$ cat src/rtl/cache_mem_bridge_pkg.sv
// Shared types and sizing for the cache-to-RAM block bridge.
// Block geometry follows the cache; only the RAM latency is set per instance.
package cache_mem_bridge_pkg;

  localparam int BLOCK_SIZE   = 4;
  localparam int WORD_WIDTH   = 32;
  localparam int ADDR_WIDTH   = 32;
  localparam int OFFSET_WIDTH = $clog2(BLOCK_SIZE);

  typedef logic [WORD_WIDTH-1:0]  word_t;
  typedef logic [ADDR_WIDTH-1:0]  addr_t;
  typedef word_t [BLOCK_SIZE-1:0] block_t;

  typedef struct packed {
    addr_t  addr;
    logic   cs;
    logic   rw;
    block_t data;
  } memory_request_t;

  typedef struct packed {
    logic   ack;
    block_t data;
  } memory_response_t;

  typedef enum logic [1:0] {br_idle, br_write, br_read, br_done} bridge_state_t;

  // Clears the word-offset bits so every transfer starts on a block boundary.
  function automatic addr_t block_base(input addr_t addr);
    return addr & ~addr_t'(BLOCK_SIZE - 1);
  endfunction

endpackage

$ cat src/rtl/cache_mem_bridge_if.sv
// Block request/response channel between the cache controller and the bridge.
// The cache drives the request (master); the bridge answers (slave).
interface cache_mem_bridge_if;
  import cache_mem_bridge_pkg::*;

  memory_request_t  mem_req;
  memory_response_t mem_resp;

  modport master (output mem_req, input mem_resp);
  modport slave  (input mem_req, output mem_resp);

endinterface

$ cat src/rtl/cache_mem_bridge.sv
// Serialises one block-wide cache request into BLOCK_SIZE single-word RAM
// accesses and gathers read data back into a block response.
module cache_mem_bridge
  import cache_mem_bridge_pkg::*;
#(
  parameter int RAM_LATENCY = 1
) (
  input  logic                     clk,
  input  logic                     rst_n,
  cache_mem_bridge_if.slave        mem,
  output logic                     ram_cs,
  output logic                     ram_we,
  output logic [ADDR_WIDTH-1:0]    ram_addr,
  output logic [WORD_WIDTH-1:0]    ram_wdata,
  input  logic [WORD_WIDTH-1:0]    ram_rdata
);

  localparam int CNT_WIDTH = $clog2(BLOCK_SIZE + RAM_LATENCY) + 1;
  localparam int IDX_W     = OFFSET_WIDTH;
  localparam logic [CNT_WIDTH-1:0] LAST_IDX = CNT_WIDTH'(BLOCK_SIZE - 1);
  localparam logic [CNT_WIDTH-1:0] NUM_WORDS = CNT_WIDTH'(BLOCK_SIZE);

  bridge_state_t          state_q, state_d;
  addr_t                  base_q;
  block_t                 wdata_q;
  block_t                 rdata_q;
  logic [CNT_WIDTH-1:0]   issue_q, issue_d;
  logic [CNT_WIDTH-1:0]   capt_q, capt_d;
  logic [RAM_LATENCY-1:0] valid_q;

  logic accept;
  logic issue_rd;
  logic capture;

  assign accept  = (state_q == br_idle) && mem.mem_req.cs;
  // Oldest bit of the valid pipe marks the cycle in which ram_rdata is ours.
  assign capture = valid_q[RAM_LATENCY-1];

  // NOTE: every signal written here gets a default first, so no path can
  // leave one unassigned and infer a latch.
  always_comb begin
    state_d   = state_q;
    issue_d   = issue_q;
    capt_d    = capt_q;
    issue_rd  = 1'b0;
    ram_cs    = 1'b0;
    ram_we    = 1'b0;
    ram_addr  = '0;
    ram_wdata = '0;

    unique case (state_q)
      br_idle: begin
        if (mem.mem_req.cs) begin
          issue_d = '0;
          capt_d  = '0;
          state_d = mem.mem_req.rw ? br_write : br_read;
        end
      end

      br_write: begin
        ram_cs    = 1'b1;
        ram_we    = 1'b1;
        ram_addr  = base_q + addr_t'(issue_q);
        ram_wdata = wdata_q[issue_q[IDX_W-1:0]];
        issue_d   = issue_q + 1'b1;
        if (issue_q == LAST_IDX) state_d = br_done;
      end

      br_read: begin
        if (issue_q < NUM_WORDS) begin
          ram_cs   = 1'b1;
          ram_addr = base_q + addr_t'(issue_q);
          issue_rd = 1'b1;
          issue_d  = issue_q + 1'b1;
        end
        if (capture) begin
          capt_d = capt_q + 1'b1;
          if (capt_q == LAST_IDX) state_d = br_done;
        end
      end

      br_done: state_d = br_idle;

      default: state_d = br_idle;
    endcase
  end

  // NOTE: state is updated with non-blocking assignments only, so every
  // register samples pre-edge values regardless of statement order.
  always_ff @(posedge clk or negedge rst_n) begin
    if (!rst_n) begin
      state_q <= br_idle;
      issue_q <= '0;
      capt_q  <= '0;
      valid_q <= '0;
      base_q  <= '0;
      // NOTE: the data arrays are reset too: rdata_q is visible on the
      // response port and a reset must also discard a captured request.
      wdata_q <= '0;
      rdata_q <= '0;
    end else begin
      state_q <= state_d;
      issue_q <= issue_d;
      capt_q  <= capt_d;
      valid_q <= (valid_q << 1) | RAM_LATENCY'(issue_rd);
      if (accept) begin
        base_q  <= block_base(mem.mem_req.addr);
        wdata_q <= mem.mem_req.data;
      end
      if (capture) rdata_q[capt_q[IDX_W-1:0]] <= ram_rdata;
    end
  end

  assign mem.mem_resp.ack  = (state_q == br_done);
  assign mem.mem_resp.data = rdata_q;

endmodule

$ cat src/flat_wrapper.sv
// flat-port wrapper written by rule: the top's interface ports become plain ports
module cache_mem_bridge_flat import cache_mem_bridge_pkg::*;
#(
  parameter int RAM_LATENCY = 1
)
  (clk, rst_n, ram_cs, ram_we, ram_addr, ram_wdata, ram_rdata, mem_mem_req, mem_mem_resp);
  cache_mem_bridge_if mem_i ();
  input  logic clk;
  input  logic rst_n;
  output logic ram_cs;
  output logic ram_we;
  output logic [ADDR_WIDTH-1:0] ram_addr;
  output logic [WORD_WIDTH-1:0] ram_wdata;
  input  logic [WORD_WIDTH-1:0] ram_rdata;
  input wire logic [$bits(mem_i.mem_req)-1:0] mem_mem_req;
  output wire logic [$bits(mem_i.mem_resp)-1:0] mem_mem_resp;
  assign mem_i.mem_req = mem_mem_req;
  assign mem_mem_resp = mem_i.mem_resp;
  cache_mem_bridge #(.RAM_LATENCY(RAM_LATENCY)) u_core (.clk(clk), .rst_n(rst_n), .mem(mem_i), .ram_cs(ram_cs), .ram_we(ram_we), .ram_addr(ram_addr), .ram_wdata(ram_wdata), .ram_rdata(ram_rdata));
endmodule
$ cat config.mk
export PLATFORM = ihp-sg13g2
export DESIGN_NAME = cache_mem_bridge_flat
export DESIGN_NICKNAME = d
export VERILOG_FILES = /design/src/rtl/cache_mem_bridge_pkg.sv /design/src/rtl/cache_mem_bridge_if.sv /design/src/rtl/cache_mem_bridge.sv /design/src/flat_wrapper.sv
export SDC_FILE = /design/constraint.sdc
export NUM_CORES = 1
export LEC_CHECK = 0
export ABC_AREA = 1
export BUFFER_PORTS_ARGS = -buffer_cell sg13g2_buf_1
export CAP_MARGIN = 20
export CORE_AREA = 35 35 213 287
export CTS_BUF_LIST = sg13g2_buf_8
export CTS_CLUSTER_DIAMETER = 80
export DETAILED_ROUTE_END_ITERATION = 16
export DIE_AREA = 0 0 248 322
export GPL_TIMING_DRIVEN = 0
export MAX_ROUTING_LAYER = Metal4
export PLACE_DENSITY = 0.82
export SYNTH_ARGS = -nofsm -noshare
export SYNTH_HDL_FRONTEND = slang
export SYNTH_SLANG_ARGS = --single-unit
export TNS_END_PERCENT = 20
$ cat constraint.sdc
create_clock -name clk -period 2.7 [get_ports clk]
set_clock_uncertainty 0.05 [all_clocks]
set_input_delay 0.135 -clock clk [delete_from_list [all_inputs] [get_ports clk]]
set_output_delay 0.135 -clock clk [all_outputs]
set_load 0.03 [all_outputs]
$ cat ihp-sg13g2_excerpts/config.mk
# Some lines of ihp-sg13g2/config.mk
# The design's config.mk overrides what is set with ?=.
export DONT_USE_CELLS += \
sg13g2_lgcp_1 \
sg13g2_sighold \
sg13g2_slgcp_1 \
sg13g2_dfrbp_2
export MIN_ROUTING_LAYER    ?= Metal2
export MAX_ROUTING_LAYER    ?= Metal5
$ cat ihp-sg13g2_excerpts/tech.lef
# Some lines of ihp-sg13g2/lef/sg13g2_tech.lef
LAYER Metal1
  TYPE ROUTING ;
  DIRECTION HORIZONTAL ;
  PITCH 0.42 ;
  WIDTH 0.16 ;
END Metal1
LAYER Metal2
  TYPE ROUTING ;
  DIRECTION VERTICAL ;
  PITCH 0.48 ;
  WIDTH 0.20 ;
END Metal2
LAYER Metal3
  TYPE ROUTING ;
  DIRECTION HORIZONTAL ;
  PITCH 0.42 ;
  WIDTH 0.20 ;
END Metal3
LAYER Metal4
  TYPE ROUTING ;
  DIRECTION VERTICAL ;
  PITCH 0.48 ;
  WIDTH 0.20 ;
END Metal4
LAYER Metal5
  TYPE ROUTING ;
  DIRECTION HORIZONTAL ;
  PITCH 0.42 ;
  WIDTH 0.20 ;
END Metal5
# Some lines of ihp-sg13g2/lef/sg13g2_stdcell.lef
SITE CoreSite
  CLASS CORE ;
  SIZE 0.48 BY 3.78 ;
END CoreSite
$ cat ihp-sg13g2_excerpts/setRC.tcl
# Some lines of ihp-sg13g2/setRC.tcl
# kohm/um and pF/um, for estimates until the routed wires are extracted.
set_layer_rc -layer Metal2 -resistance 2.53519E-03 -capacitance 1.69121E-04
set_layer_rc -layer Metal3 -resistance 1.54329E-03 -capacitance 1.82832E-04
set_layer_rc -layer Metal4 -resistance 6.31424E-04 -capacitance 1.66454E-04
set_layer_rc -layer Metal5 -resistance 6.84051E-04 -capacitance 8.57431E-05
set_wire_rc -signal -resistance 2.07259E-03 -capacitance 1.73072E-04
set_wire_rc -clock -resistance 2.48603E-03 -capacitance 1.44812E-04
$ cat ihp-sg13g2_excerpts/cells.lib
/* Excerpt of the cell library that the flow read, with its values unchanged. It holds, for a
   selection of cell families, the type with the most total area after synthesis of run 1. It also
   covers part of the worst setup path after synthesis of run 1. Delay tables are given for some
   arcs of that path, cut to the rows and columns near its slews and loads. Other cells, attributes
   and tables are omitted. */
/* ihp-sg13g2/lib/sg13g2_stdcell_typ_1p20V_25C.lib */
library (sg13g2_stdcell_typ_1p20V_25C) {
  delay_model : table_lookup;
  capacitive_load_unit (1,pf);
  leakage_power_unit : "1pW";
  time_unit : "1ns";
  voltage_unit : "1V";
  input_threshold_pct_fall : 50;
  input_threshold_pct_rise : 50;
  nom_temperature : 25;
  nom_voltage : 1.2;
  output_threshold_pct_fall : 50;
  output_threshold_pct_rise : 50;
  slew_lower_threshold_pct_fall : 20;
  slew_lower_threshold_pct_rise : 20;
  slew_upper_threshold_pct_fall : 80;
  slew_upper_threshold_pct_rise : 80;
  operating_conditions (sg13g2_stdcell_typ_1p20V_25C) {
    process : 1;
    temperature : 25;
    voltage : 1.2;
  }
  lu_table_template (TIMING_DELAY_7x7ds1) {
    variable_1 : input_net_transition;
    variable_2 : total_output_net_capacitance;
  }
  cell (sg13g2_buf_8) {
    area : 23.5872;
    pin (X) {
      direction : "output";
      function : "A";
      timing () {
        related_pin : "A";
        timing_sense : positive_unate;
        timing_type : combinational;
        cell_rise (TIMING_DELAY_7x7ds1) {
          index_1 ("0.0186, 0.0966");
          index_2 ("0.001, 0.1872");
          values ( \
            "0.0558704, 0.128711", \
            "0.0936785, 0.167695" \
          );
        }
      }
    }
    pin (A) {
      direction : "input";
      capacitance : 0.00856578;
    }
  }
  cell (sg13g2_dfrbpq_1) {
    area : 48.9888;
    cell_leakage_power : 510.516;
    pin (Q) {
      direction : "output";
      function : "IQ";
    }
    pin (CLK) {
      direction : "input";
      capacitance : 0.00276968;
    }
    pin (D) {
      direction : "input";
      capacitance : 0.00141962;
    }
    pin (RESET_B) {
      direction : "input";
      capacitance : 0.00508666;
    }
    ff (IQ,IQN) {
      clear : "RESET_B'";
      clocked_on : "CLK";
      next_state : "D";
    }
  }
  cell (sg13g2_mux2_1) {
    area : 18.144;
    cell_leakage_power : 246.339;
    pin (X) {
      direction : "output";
      function : "(!S*A0)+(S*A1)";
    }
    pin (A0) {
      direction : "input";
      capacitance : 0.00278055;
    }
    pin (A1) {
      direction : "input";
      capacitance : 0.00288461;
    }
    pin (S) {
      direction : "input";
      capacitance : 0.00505031;
    }
  }
  cell (sg13g2_nand3_1) {
    area : 9.072;
    pin (Y) {
      direction : "output";
      function : "!(A*B*C)";
      timing () {
        related_pin : "A";
        timing_sense : negative_unate;
        timing_type : combinational;
        cell_fall (TIMING_DELAY_7x7ds1) {
          index_1 ("0.0966, 0.174");
          index_2 ("0.001, 0.0234");
          values ( \
            "0.0694206, 0.217081", \
            "0.0856332, 0.252329" \
          );
        }
      }
    }
    pin (A) {
      direction : "input";
      capacitance : 0.00287977;
    }
    pin (B) {
      direction : "input";
      capacitance : 0.00300949;
    }
    pin (C) {
      direction : "input";
      capacitance : 0.00297917;
    }
  }
  cell (sg13g2_nor3_1) {
    area : 9.072;
    pin (Y) {
      direction : "output";
      function : "!(A+B+C)";
      timing () {
        related_pin : "C";
        timing_sense : negative_unate;
        timing_type : combinational;
        cell_rise (TIMING_DELAY_7x7ds1) {
          index_1 ("0.0186, 0.0966, 0.174");
          index_2 ("0.001, 0.0234, 0.039, 0.0648");
          values ( \
            "0.05497, 0.255903, 0.392517, 0.618077", \
            "0.079928, 0.28532, 0.42247, 0.648649", \
            "0.0963977, 0.315647, 0.452484, 0.678887" \
          );
        }
      }
    }
    pin (A) {
      direction : "input";
      capacitance : 0.00301098;
    }
    pin (B) {
      direction : "input";
      capacitance : 0.00302226;
    }
    pin (C) {
      direction : "input";
      capacitance : 0.00289876;
    }
  }
  cell (sg13g2_o21ai_1) {
    area : 9.072;
    cell_leakage_power : 126.64;
    pin (Y) {
      direction : "output";
      function : "!((A1+A2)*B1)";
      timing () {
        related_pin : "A1";
        timing_sense : negative_unate;
        timing_type : combinational;
        cell_rise (TIMING_DELAY_7x7ds1) {
          index_1 ("0.0186, 0.0966");
          index_2 ("0.001, 0.0234");
          values ( \
            "0.0668415, 0.223627", \
            "0.0953483, 0.256032" \
          );
        }
      }
    }
    pin (A1) {
      direction : "input";
      capacitance : 0.00337155;
    }
    pin (A2) {
      direction : "input";
      capacitance : 0.0033406;
    }
    pin (B1) {
      direction : "input";
      capacitance : 0.00320963;
    }
  }
}
# Word-level counts from Yosys, hierarchy flattened
# Index checks and enable logic that the tools add are counted.
[totals] elab_cells=61 output_inout_bits=195 register_bits=297 inputBits=196
[op_classes] n_eq_ne=10 order_cmp=4 add_sub_neg=3 mux=23 n_reduce_logical=8
[op_table] op="$bwmux W128" count=1
[op_table] op="$mux W32" count=4
[op_table] op="$bmux W32 S2" count=1
[op_table] op="$demux W32 S2" count=1
[op_table] op="$pmux W32 S2" count=1
[op_table] op="$add A32 B4 Y32" count=1
[op_table] op="$mux W4" count=3
[op_table] op="$pmux W4 S3" count=1
[op_table] op="$mux W2" count=5
[op_table] op="$add A4 B1 Y4 const B" count=2
[op_table] op="$eq A4 B2 Y1 const B" count=2
[op_table] op="$ne A2 B1 Y1 const B" count=4
[op_table] op="$pmux W2 S4" count=1
[op_table] op="$pmux W4 S2" count=1
[op_table] op="$lt A2 B3 Y1 const B" count=2
[op_table] op="$reduce_and A3 Y1" count=2
[op_table] op="$eq A2 B2 Y1 const B" count=2
[op_table] op="$lt A4 B3 Y1 const B" count=1
[op_table] op="$reduce_and A4 Y1" count=1
[op_table] op="$mux W1" count=3
[op_table] op="$reduce_bool A3 Y1" count=1
[op_table] op="$eq A2 B1 Y1 const B" count=1
[op_table] op="$ge A2 B1 Y1 const B" count=1
[op_table] op="$logic_and A1 B1 Y1" count=2
[op_table] op="other kinds (4)" count=4

# Depth between registers and ports, before layout
# Gate-level depths: netlist of run 1.
[depth] ltp_word=5 mapped_depth=16 depth_no_buf=15

# Worst setup path before layout of run 1
# Ideal clock, no wire load.
[synth_timing] kind="register to output" start="register u_core.issue_q[2]" end="output port ram_addr[28]" stages_incl_launch_ff=16 setup_slack_ps=255 n_path_buf=1 t_required_ps=2515 arrival_time_ps=2260 cell_sequence="dfrbpq_1 buf_8 nand2_2 o21ai_1 nand4_1 nor3_2 nand4_1 nor3_2 nand4_1 nor3_2 nand3_1 nor3_2 nand3_1 nor2b_1 nor2_1 nor3_1"
[synth_via] elab_chain_cells=3 elab_cells_between_ends=4 cone_classes="1 x add/sub; 1 x order compare; 2 x mux"
[synth_rtl] element="start, declared" line_no="cache_mem_bridge.sv:27" rtl="logic [CNT_WIDTH-1:0] issue_q, issue_d;"
[synth_rtl] element="start signal, assigned" line_no="cache_mem_bridge.sv:103" rtl="issue_q <= issue_d;"
[synth_rtl] element="$add A32 B4 Y32 / $lt A4 B3 Y1 (equally long branches)" line_no="cache_mem_bridge.sv:63, cache_mem_bridge.sv:72, cache_mem_bridge.sv:70"
[synth_rtl] element="$mux W32" line_no="cache_mem_bridge.sv:70" rtl="if (issue_q < NUM_WORDS) begin"
[synth_rtl] element="$pmux W32 S2 *" line_no="cache_mem_bridge.sv:51" rtl="unique case (state_q)"
[synth_rtl] element="end, declared" line_no="flat_wrapper.sv:12" rtl="output logic [ADDR_WIDTH-1:0] ram_addr;"
# Every way passes the cells marked *; elsewhere a longest branch is shown, timed or not.

# Worst setup path after layout of run 1
[layout_timing] start="register u_core.base_q[2]" end="output port ram_addr[30]"
[layout_via] elab_chain_cells=3
[layout_rtl] element="start, declared" line_no="cache_mem_bridge.sv:24" rtl="addr_t base_q;"
[layout_rtl] element="start signal, assigned" line_no="cache_mem_bridge.sv:107" rtl="base_q <= block_base(mem.mem_req.addr);"
[layout_rtl] element="$add A32 B4 Y32 *" line_no="cache_mem_bridge.sv:63, cache_mem_bridge.sv:72"
[layout_rtl] element="$mux W32" line_no="cache_mem_bridge.sv:70"
[layout_rtl] element="$pmux W32 S2 *" line_no="cache_mem_bridge.sv:51"
# Marked as above.

# The excerpt's cells in the synthesized netlist of run 1
[synth_cells_by_type] lib_cell="dfrbpq_1" count=297 total_area_um2=14549.7
[synth_cells_by_type] lib_cell="mux2_1" count=114 total_area_um2=2068.4
[synth_cells_by_type] lib_cell="o21ai_1" count=167 total_area_um2=1515.0
[synth_cells_by_type] lib_cell="nor3_1" count=30 total_area_um2=272.2
[synth_cells_by_type] lib_cell="nand3_1" count=9 total_area_um2=81.6
[synth_cells_by_type] lib_cell="buf_8" count=1 total_area_um2=23.6
[synth_cells_by_type] lib_cell="types not in the excerpt (15)" count=601 total_area_um2=4650.3
[synth_cells_by_type] lib_cell="all cells" count=1219 total_area_um2=23160.8

# Slew, load and delay along the worst setup path after synthesis of run 1
# Ideal clock, no wire load.
[synth_launch] kind="register to output" launch_clk_at_ns=0.0000
[synth_arcs] lib_cell="dfrbpq_1" pins="CLK -> Q" edge_in_out="rise -> rise" input_transition_ns=0.0000 load_cap_pF=0.0087 arc_delay_ns=0.1698 out_arrival_ns=0.1698
[synth_arcs] lib_cell="buf_8" pins="A -> X" edge_in_out="rise -> rise" input_transition_ns=0.0467 load_cap_pF=0.0208 arc_delay_ns=0.0773 out_arrival_ns=0.2471
[synth_arcs] lib_cell="nand2_2" pins="A -> Y" edge_in_out="rise -> fall" input_transition_ns=0.0252 load_cap_pF=0.0061 arc_delay_ns=0.0409 out_arrival_ns=0.2880
[synth_arcs] lib_cell="o21ai_1" pins="A1 -> Y" edge_in_out="fall -> rise" input_transition_ns=0.0345 load_cap_pF=0.0088 arc_delay_ns=0.1277 out_arrival_ns=0.4157
[synth_arcs] lib_cell="nand4_1" pins="A -> Y" edge_in_out="rise -> fall" input_transition_ns=0.1234 load_cap_pF=0.0111 arc_delay_ns=0.1756 out_arrival_ns=0.5913
[synth_arcs] lib_cell="nor3_2" pins="C -> Y" edge_in_out="fall -> rise" input_transition_ns=0.1662 load_cap_pF=0.0118 arc_delay_ns=0.1363 out_arrival_ns=0.7276
[synth_arcs] lib_cell="nand4_1" pins="A -> Y" edge_in_out="rise -> fall" input_transition_ns=0.1289 load_cap_pF=0.0111 arc_delay_ns=0.1774 out_arrival_ns=0.9050
[synth_arcs] lib_cell="nor3_2" pins="C -> Y" edge_in_out="fall -> rise" input_transition_ns=0.1670 load_cap_pF=0.0118 arc_delay_ns=0.1365 out_arrival_ns=1.0415
[synth_arcs] lib_cell="nand4_1" pins="A -> Y" edge_in_out="rise -> fall" input_transition_ns=0.1290 load_cap_pF=0.0111 arc_delay_ns=0.1774 out_arrival_ns=1.2189
[synth_arcs] lib_cell="nor3_2" pins="C -> Y" edge_in_out="fall -> rise" input_transition_ns=0.1670 load_cap_pF=0.0118 arc_delay_ns=0.1366 out_arrival_ns=1.3555
[synth_arcs] lib_cell="nand3_1" pins="A -> Y" edge_in_out="rise -> fall" input_transition_ns=0.1291 load_cap_pF=0.0111 arc_delay_ns=0.1461 out_arrival_ns=1.5016
[synth_arcs] lib_cell="nor3_2" pins="C -> Y" edge_in_out="fall -> rise" input_transition_ns=0.1279 load_cap_pF=0.0118 arc_delay_ns=0.1274 out_arrival_ns=1.6290
[synth_arcs] lib_cell="nand3_1" pins="A -> Y" edge_in_out="rise -> fall" input_transition_ns=0.1237 load_cap_pF=0.0139 arc_delay_ns=0.1641 out_arrival_ns=1.7931
[synth_arcs] lib_cell="nor2b_1" pins="A -> Y" edge_in_out="fall -> rise" input_transition_ns=0.1480 load_cap_pF=0.0060 arc_delay_ns=0.1020 out_arrival_ns=1.8951
[synth_arcs] lib_cell="nor2_1" pins="B -> Y" edge_in_out="rise -> fall" input_transition_ns=0.0893 load_cap_pF=0.0028 arc_delay_ns=0.0472 out_arrival_ns=1.9423
[synth_arcs] lib_cell="nor3_1" pins="C -> Y" edge_in_out="fall -> rise" input_transition_ns=0.0303 load_cap_pF=0.0300 arc_delay_ns=0.3181 out_arrival_ns=2.2605
[synth_path_end] arrival_time_ns=2.2605 t_required_ns=2.5150 setup_slack_ns=0.2545

==> results of run 1 <==
-- layout make-up --
class / instances / area share, %
clock buffer: 49 / 3.724
inverter: 112 / 1.970
buffer: 76 / 1.777
timing repair buffer: 711 / 21.49
sequential: 297 / 46.89
multi-input combinational: 733 / 24.07
clock inverter: 2 / 0.07599
-- how the worst min path moves through the flow --
| stage | endpoint | depth (start not counted) | start |
|---|---|---|---|
| finish | u_core.base_q[18] | 2 | mem_mem_req[148] |
| global placement | u_core.mem.mem_resp[112] | 2 | u_core.mem.mem_resp[112] |
| floorplan | u_core.base_q[10] | 0 | rst_n |
| detailed placement | u_core.capt_q[2] | 2 | u_core.capt_q[2] |
| CTS | u_core.base_q[2] | 2 | mem_mem_req[132] |
| global route | u_core.base_q[2] | 2 | mem_mem_req[132] |
-- cells in the final DEF, fill, tap and decap left out, types with 9 or more instances in the layout --
cell type,Yosys,layout
buf_1,76,612
dfrbpq_1,297,294
o21ai_1,167,167
dlygate4sd3_1,0,155
nand2_1,149,149
nor2_1,123,121
mux2_1,114,114
inv_1,112,112
a21oi_1,88,88
buf_8,1,53
a221oi_1,32,32
nor3_1,30,25
buf_2,0,14
nor3_2,5,10
nand3_1,9,9
-- sequential cells by signal, indices dropped and copies added (netlist names) --
register	count
u_core.mem.mem_resp	128
u_core.wdata_q	128
u_core.base_q	30
u_core.capt_q	4
u_core.issue_q	4
u_core.state_q	2
u_core.capture	1
-- cell usage after synthesis, drive strengths merged --
| library cell | number |
|---|---|
| dfrbpq | 297 |
| buf | 77 |
| a221oi | 32 |
| a22oi | 1 |
| a21oi | 88 |
| nand3 | 9 |
| nor2b | 4 |
| nand2 | 151 |
| and2 | 2 |
| nand2b | 1 |
| inv | 112 |
| nand4 | 5 |
| mux2 | 114 |
| nor2 | 124 |
| o21ai | 167 |
| nor3 | 35 |
-- metal layers --
layer   vias up  share of wire (%)  global-route usage (%)  wire (µm)
Metal4        0                 11                   2.763       8717
Metal5        -                  0                       -          0
Metal1     5871                  -                       -          -
Metal2     6524                 46                   30.97      37350
Metal3      917                 43                   19.30      35180
-- where the power goes --
group          internal, W  switching [W]  total, W
Clock              0.00135        0.00113   0.00248
Combinational      0.00219        0.00447   0.00666
Sequential         0.00890       0.000822   0.00973
-- stage by stage --
step	setup WS, ns	cells	power (W)
after floorplan	0.2545	1219	0.01331
after global placement	-4.505	1607	0.01545
after detailed placement	-0.6652	1734	0.01578
after CTS	-0.3121	1978	0.01840
after global routing	-0.5293	1980	0.01956
final	-0.2463	1980	0.01887
-- cells by family after synthesis --
family	Yosys count	synth area share (%)
simple gates	331	11.09
flops	297	62.82
compound gates	288	12.04
buf+inv	189	5.116
mux	114	8.931
-- what timing repair did --
| action | 4_1_cts | 5_1_grt |
|---|---|---|
| endpoints found under the setup margin | 17 | 19 |
| resized for setup | 15 | 22 |
| pin swaps | 10 | 14 |
| setup buffers | 39 | 5 |
| endpoints found under the hold margin | 154 | 1 |
| hold buffers | 154 | 1 |
==> flow_summary.json, run 1 <==
{
  "yosys.area.top_type_share_pct": 62.82,
  "critical-path-top-delay-family": "simple AND/OR/NAND/NOR gates",
  "cp_num_buf_inv": 4,
  "worst-endpoint-arrival_ns": 2.76,
  "cap_viol_max_count": 0,
  "cts_buffers": 47,
  "overflow": 0,
  "clock_path_buffers": 3,
  "multi_input_area_mm2": 0.007470,
  "tightest_slew_ns": 0.4013,
  "power.density_mw_per_mm2": 607.9,
  "cts_num_sinks": 297,
  "syn-instance-count": 1219,
  "status": "finished, violations left",
  "wl_per_cell_um": 41.03,
  "cp-endpoint": "ram_addr[30]",
  "rsz0062_at_grt": "yes",
  "synth_largest_area_cell": "dfrbpq_1",
  "fillers": 1725,
  "finalSetupViolations": 9,
  "r2r_end": "u_core.wdata_q[77]",
  "viasPerCell": 6.723,
  "startpoint": "u_core.base_q[2]",
  "vias": 13310,
  "fmax_ghz": 0.3394,
  "stdcell_area_mm2": 0.03104,
  "drv_slew": 0,
  "place_congestion": 0.7626,
  "cp_max_fo": 4,
  "regToRegStartpoint": "u_core.state_q[1]",
  "rrSetupSlack_ns": 0.70,
  "dieArea_mm2": 0.07986,
  "start_kind": "flop",
  "place_area_mm2": 0.02690,
  "fanout_violations": 0,
  "seq_area_frac_synth_pct": 62.82,
  "crit_cells": 18,
  "violations": "setup timing",
  "reg2reg_depth": 10,
  "dp_hpwl_mm": 58.04,
  "port-buffer-count": 388,
  "crit_chain": "nand2_2, o21ai_1, buf_2, nand4_1, nor3_2, nand4_1, buf_2, nor3_2, buf_8, nand4_1, nor3_2, nand3_1, nor3_2, nand3_1, nor3_2, o21ai_1, nor2b_1, buf_4",
  "drt-total-wl_mm": 81.25,
  "ant_nets": 0,
  "vdd_drop_max_mv": 7.081,
  "worstHoldPathType": "primary input to flop",
  "critical_path_class": "flop to output pin",
  "nets": 2174,
  "ys_top_cells_by_area": "dfrbpq_1, mux2_1, o21ai_1",
  "core-area_mm2": 0.04364,
  "cts_max_level": 3,
  "start_util_pct": 53.08,
  "fin_crit_ns": 2.946,
  "seqCellArea_mm2": 0.01456,
  "cp-end-kind": "output pin",
  "grt_use_total_pct": 17.81,
  "holdWs_ns": 0.02770,
  "cts_tree": "built",
  "crit_top_cell": "nor3_2",
  "cp_slowest_cell": "dfrbpq_2",
  "std_cell_rows": 65,
  "antenna_cells": 0,
  "syn_area_per_cell_um2": 19.00,
  "final_util_pct": 71.13,
  "synth.distinct_cells": 21,
  "finalSetupTns_ns": -1.480,
  "finalCritPeriodShare_pct": 109.1,
  "slew_headroom_pct": 84.00,
  "die_h_um": 322,
  "clk_pin_slew_ns": 0.03,
  "synth-seq-cells": 297,
  "clk_latency_ns": 0.28,
  "ioPinCount": 391,
  "max_stage_delay_ns": 0.20,
  "die_x_um": 248,
  "antenna_found_initial": 0,
  "crit_required_ns": 2.52,
  "grt_pass1_wl_mm": 113.8,
  "leakage_nw": 1065,
  "grt_start_max_net_pins": 9,
  "fin_ws_ns": -0.2463,
  "ys_warn_count": 1,
  "drc": 0,
  "first_global_vias": 13100,
  "num_tap_cells": 0,
  "dr.pass1.iters": 7,
  "root_buffer": "buf_8",
  "synth_area_mm2": 0.02316,
  "hold_viol_final": 0,
  "area_growth_pct": 34.01,
  "initialDrtViolationCount": 1275,
  "drive_gt1_share_pct": 4.596,
  "synth_nets": 1415
}
Note: power is estimated with default switching activity, not from simulation.
==> inputs of run 2 (changes only) <==
--- a/config.mk
+++ b/config.mk
@@ -5,17 +5,16 @@
 export SDC_FILE = /design/constraint.sdc
 export NUM_CORES = 1
 export LEC_CHECK = 0
-export ABC_AREA = 1
 export BUFFER_PORTS_ARGS = -buffer_cell sg13g2_buf_1
 export CAP_MARGIN = 20
-export CORE_AREA = 35 35 213 287
+export CORE_AREA = 35 35 225 303
 export CTS_BUF_LIST = sg13g2_buf_8
 export CTS_CLUSTER_DIAMETER = 80
 export DETAILED_ROUTE_END_ITERATION = 16
-export DIE_AREA = 0 0 248 322
+export DIE_AREA = 0 0 260 338
 export GPL_TIMING_DRIVEN = 0
 export MAX_ROUTING_LAYER = Metal4
-export PLACE_DENSITY = 0.82
+export PLACE_DENSITY = 0.79
 export SYNTH_ARGS = -nofsm -noshare
 export SYNTH_HDL_FRONTEND = slang
 export SYNTH_SLANG_ARGS = --single-unit
==> constraint.sdc (replaced) <==
create_clock -name clk -period 2.5 [get_ports clk]
set_clock_uncertainty 0.05 [all_clocks]
set_input_delay 0.125 -clock clk [delete_from_list [all_inputs] [get_ports clk]]
set_output_delay 0.125 -clock clk [all_outputs]
set_load 0.03 [all_outputs]
==> flow_summary.json, run 2 <==
{
  "synth-compound-area-share_pct": 1.743,
  "worst-endpoint-arrival_ns": 2.14,
  "place_inst": 1444,
  "nets": 1865,
  "die_x_um": 260,
  "die_h_um": 338,
  "std_cell_rows": 70,
  "power.density_mw_per_mm2": 633.8,
  "area_growth_pct": 31.50,
  "seq_area_frac_synth_pct": 59.76,
  "leakage_nw": 1426,
  "finalSetupViolations": 0,
  "synth.distinct_cells": 35,
  "wl_metal4_mm": 2.975,
  "crit_required_ns": 2.33,
  "dp_hpwl_mm": 52.90,
  "synth_ff_type": "dfrbpq_1",
  "vias": 10760,
  "cts_setup_buffers": 0,
  "worstHoldPathType": "primary input to flop",
  "final_common_cell": "buf_1",
  "wl_metal3_mm": 33.14,
  "ys_top_cells_by_area": "dfrbpq_1, mux2_1, mux4_1",
  "seqPwrFrac_pct": 49.9,
  "drc": 0,
  "num_tap_cells": 0,
  "initialDrtViolationCount": 586,
  "cts_max_level": 3,
  "yosys.area.top_type_share_pct": 59.76,
  "cp-end-kind": "output pin",
  "p_clk_share_pct": 13.2,
  "final_cells": 1672,
  "vdd_drop_max_mv": 10.88,
  "overflow": 0,
  "finalCritPeriodShare_pct": 92.71,
  "tightest_slew_ns": 0.4640,
  "syn-instance-count": 947,
  "wl_per_cell_um": 42.70,
  "cp_max_fo": 8,
  "synth-seq-cells": 297,
  "clk_pin_slew_ns": 0.04,
  "first_global_vias": 11330,
  "synth_largest_area_cell": "dfrbpq_1",
  "syn_area_per_cell_um2": 25.71,
  "slew_headroom_pct": 81.50,
  "place_congestion": 0.7849,
  "ant_nets": 0,
  "yosys.area_share.simple_pct": 6.745,
  "port-buffer-count": 387,
  "status": "completed",
  "rrSetupSlack_ns": 0.72,
  "muxShareOfSynthArea_pct": 27.75,
  "antenna_found_initial": 2,
  "finalSetupTns_ns": 0,
  "ys_warn_count": 1,
  "critical_path_class": "flop to output pin",
  "ioPinCount": 391,
  "synth_nets": 1143,
  "routedLengthmetal2_mm": 35.28,
  "cap_viol_max_count": 0,
  "synth-xor-area-share_pct": 0.2981,
  "grt_use_total_pct": 14.13,
  "synthTopCellsByCount": "mux2_1, dfrbpq_1, and2_1",
  "grt_pass1_wl_mm": 99.56,
  "cts_tree": "built",
  "fmax_ghz": 0.4315,
  "p_comb_share_pct": 36.9,
  "fanout_violations": 0,
  "dr.pass1.iters": 5,
  "rsz0062_at_grt": "no",
  "cts_buffers": 47,
  "dieArea_mm2": 0.08788,
  "clock_path_buffers": 3,
  "fin_crit_ns": 2.318,
  "p_switching_w": 0.006259,
  "p_sw_share_pct": 30.85,
  "core-area_mm2": 0.05017,
  "start_util_pct": 48.53,
  "grt_start_max_net_pins": 9,
  "drt-total-wl_mm": 71.39,
  "viasPerCell": 6.433,
  "synth_comb_area_leader": "multiplexers",
  "synth_area_mm2": 0.02435,
  "root_buffer": "buf_8",
  "synth.most_common_cell": "mux2_1",
  "drv_slew": 0,
  "layout_common_cells": "buf_1, mux2_1, dfrbpq_1",
  "cts_num_sinks": 297,
  "clk_latency_ns": 0.30,
  "start_kind": "flop",
  "hold_viol_final": 0,
  "p_int_w": 0.01403,
  "drive_gt1_share_pct": 7.301
}
## run 2: changes by cell type after synthesis, moves of 37 or more
cell	change
and2_1	+49
inv_1	-96
buf_1	-59
a21oi_1	-71
nand2_1	-130
o21ai_1	-147
nor2_1	-89
buf_2	+37
mux2_1	+190
## run 2: per-stage QoR
stage / hold slack, ns / util (%) / worst slack [ns] / cell area, µm² / total power (W)
after floorplan: 0.1720 / - / 1.218 / 24350 / 0.01480
after global placement: 0.2511 / 54.13 / -4.764 / 27150 / 0.01706
after detailed placement: 0.2530 / 55.72 / 0.3656 / 27950 / 0.01728
after CTS: 0.0008978 / 63.41 / 0.02114 / 31810 / 0.02008
after global routing: -0.005637 / 63.82 / 0.0003637 / 32020 / 0.02102
final: 0.02756 / 63.82 / 0.1823 / 32020 / 0.02029
## run 2: area by class of cell
cell class	instances	area, µm²
antenna	1	5.443
clock buffer	49	1156
buffer	74	807.4
sequential	297	14550
fill	2176	18150
timing repair buffer	673	6485
inverter	17	94.35
clock inverter	2	23.59
multi-input combinational	559	8894
## run 2: routing by layer
layer   GRT usage (%)  vias up  part of all wire [%]
Metal1              -     5116                     -
Metal2          24.19     5299                    49
Metal3          16.77      341                    46
Metal4         0.6895        0                   4.2
Metal5              -        -                     0
## run 2: cell families (layout without fill, tap and decap cells)
group	count (synthesis)	in the layout
xor+xnor	5	5
other cells	0	1
buf+inv	91	815
simple gates	172	172
compound gates	45	45
mux	337	337
flops	297	297
## run 2: path summary, 6_finish.rpt
kind,start,endpoint,depth (start not counted)
worst max-delay path,u_core.issue_q[0],ram_wdata[11],7
worst min-delay path,ram_rdata[10],u_core.mem.mem_resp[42],2
worst max register to register,u_core.state_q[1],u_core.wdata_q[106],9
worst min register to register,u_core.mem.mem_resp[24],u_core.mem.mem_resp[24],1
max in group asynchronous,rst_n,u_core.mem.mem_resp[103],7
min in group asynchronous,rst_n,u_core.state_q[1],3
## run 2: worst max-delay path: stages (launching register included)
cell and delay, ns:
dfrbpq_1 0.17, buf_2 0.09, buf_1 0.31, buf_2 0.24, buf_1 0.40, mux4_1 0.35
and2_1 0.11, buf_1 0.16
## run 2: power by group through the flow
| stage | Combinational (W) | Clock [W] | Sequential (W) |
|---|---|---|---|
| 6_report | 0.00749 | 0.00267 | 0.0101 |
| 5_1_grt | 0.00792 | 0.00283 | 0.0103 |
| 4_1_cts | 0.00735 | 0.00265 | 0.0101 |
| 3_5_place_dp | 0.00715 | 0 | 0.0101 |
| 3_3_place_gp | 0.00683 | 0 | 0.0102 |
| 2_1_floorplan | 0.00423 | 0 | 0.0106 |
## run 2: repair_timing
| action | in CTS | in global routing |
|---|---|---|
| hold buffers | 164 | 12 |
| hold endpoints to repair | 168 | 29 |
| setup endpoints to repair | 0 | 8 |
| resized for setup | 0 | 2 |
==> inputs of run 3 (changes only) <==
--- a/config.mk
+++ b/config.mk
@@ -15,6 +15,7 @@
 export GPL_TIMING_DRIVEN = 0
 export MAX_ROUTING_LAYER = Metal4
 export PLACE_DENSITY = 0.79
+export SETUP_SLACK_MARGIN = 0.4
 export SYNTH_ARGS = -nofsm -noshare
 export SYNTH_HDL_FRONTEND = slang
 export SYNTH_SLANG_ARGS = --single-unit
==> flow_summary.json, run 3 (same netlist as run 2, synthesis figures left out) <==
{
  "drt-total-wl_mm": 71.55,
  "worstHoldPathType": "primary input to flop",
  "clk_latency_ns": 0.29,
  "status": "completed",
  "drv_slew": 0,
  "crit_chain": "buf_2, buf_2, buf_2, buf_2, mux4_1, and2_1, buf_1",
  "cap_viol_max_count": 0,
  "fin_crit_ns": 1.962,
  "critical_path_class": "flop to output pin",
  "place_inst": 1444,
  "holdWs_ns": 0.02707,
  "drc": 0,
  "start_util_pct": 48.53,
  "vdd_drop_max_mv": 8.006,
  "rrSetupSlack_ns": 0.71,
  "crit_required_ns": 2.33,
  "finalCritPeriodShare_pct": 78.48,
  "cts_buffers": 47,
  "crit_top_cell": "buf_2",
  "clk_pin_slew_ns": 0.04,
  "clock_path_buffers": 3,
  "die_x_um": 260,
  "max_stage_delay_ns": 0.31,
  "dr.pass1.iters": 5,
  "start_kind": "flop",
  "vias": 10810,
  "ant_nets": 0,
  "dieArea_mm2": 0.08788,
  "cp-end-kind": "output pin",
  "final_util_pct": 64.02,
  "grt_use_total_pct": 14.15,
  "leakage_nw": 1422,
  "fanout_violations": 0,
  "cts_max_level": 3,
  "grt_use_metal4_pct": 0.5134,
  "cts_tree": "built",
  "num_tap_cells": 0,
  "grt-busiest-layer": "Metal2",
  "die_h_um": 338,
  "place_congestion": 0.7849,
  "drive_gt1_share_pct": 8.896,
  "port-buffer-count": 387,
  "grt_pass1_wl_mm": 99.68,
  "gr-usage-metal2_pct": 24.41,
  "antenna_found_initial": 2,
  "cp_slowest_cell": "mux4_1",
  "cp_max_fo": 8,
  "slew_headroom_pct": 86.50,
  "fmax_ghz": 0.5097,
  "initialDrtViolationCount": 610,
  "dp_hpwl_mm": 52.90,
  "finalSetupViolations": 0,
  "viasPerCell": 6.451,
  "rsz0062_at_grt": "yes",
  "std_cell_rows": 70,
  "core-area_mm2": 0.05017,
  "root_buffer": "buf_8",
  "final_cells": 1676,
  "first_global_vias": 11300,
  "worst-endpoint-arrival_ns": 1.79,
  "tightest_slew_ns": 0.3386,
  "nets": 1869,
  "ioPinCount": 391,
  "wl_per_cell_um": 42.69,
  "grt_start_max_net_pins": 9,
  "cts_num_sinks": 297,
  "final_common_cell": "buf_1",
  "overflow": 0,
  "layout_common_cells": "buf_1, mux2_1, dfrbpq_1",
  "power.density_mw_per_mm2": 634.8,
  "grtUsagemetal3_pct": 16.79,
  "area_growth_pct": 31.93,
  "hold_viol_final": 0
}
run 3: cell types whose count changed in the layout (fill, tap and decap cells not counted):
cell      change
buf_1        -21
dfrbpq_2      +1
dfrbpq_1      -1
buf_2        +21
a21oi_1       -1
a21oi_2       +1
buf_4         +4
run 3: per-stage QoR:
step,worst slack [ns],total power [W],instance area [µm²],setup TNS (ns)
floorplan,1.218,0.01480,24350,0
global placement,-4.764,0.01706,27150,-1375.49
detailed placement,0.3656,0.01728,27950,0
CTS,0.2520,0.02012,31850,0
global route,0.3907,0.02112,32120,0
finish,0.5380,0.02039,32120,0
run 3: repair_timing:
| item | in CTS | in global routing |
|---|---|---|
| resized for setup | 18 | 15 |
| setup buffers | 0 | 4 |
| pin swaps | 0 | 1 |
| hold endpoints to repair | 168 | 29 |
| setup endpoints to repair | 48 | 46 |
| hold buffers | 164 | 12 |
run 3: routing by layer:
layer	routed length [µm]	vias up
Metal1	-	5120
Metal5	0	-
Metal3	33240	346
Metal4	2690	0
Metal2	35610	5346
run 3: worst max-delay path: cells and delay by family (launching register included):
kind | cells | cell delay (ns)
buffers and inverters | 5 | 0.91
flip-flops | 1 | 0.17
multiplexers | 1 | 0.31
AND/OR/NAND/NOR | 1 | 0.11
run 3: where the power goes:
part | internal, W | switching, W | total, W
Clock | 0.00145 | 0.00122 | 0.00267
Combinational | 0.00337 | 0.00421 | 0.00758
Sequential | 0.00928 | 0.000853 | 0.0101
run 3: area by class of cell:
cell class                 instances  area, µm²
timing repair buffer             677       6581
buffer                            74      807.4
sequential                       297      14550
clock inverter                     2      23.59
clock buffer                      49       1156
inverter                          17      94.35
multi-input combinational        559       8900
fill                            2171      18050
antenna                            1      5.443
run 3: path summary, 6_finish.rpt:
| path | from | endpoint | cells past startpoint |
|---|---|---|---|
| hold reg to reg | u_core.capt_q[3] | u_core.capt_q[3] | 2 |
| min in group asynchronous | rst_n | u_core.state_q[1] | 3 |
| setup reg to reg | u_core.state_q[1] | u_core.wdata_q[106] | 9 |
| setup / recovery | u_core.issue_q[0] | ram_wdata[8] | 7 |
| max in group asynchronous | rst_n | u_core.mem.mem_resp[103] | 7 |
| hold / removal | ram_rdata[10] | u_core.mem.mem_resp[42] | 2 |
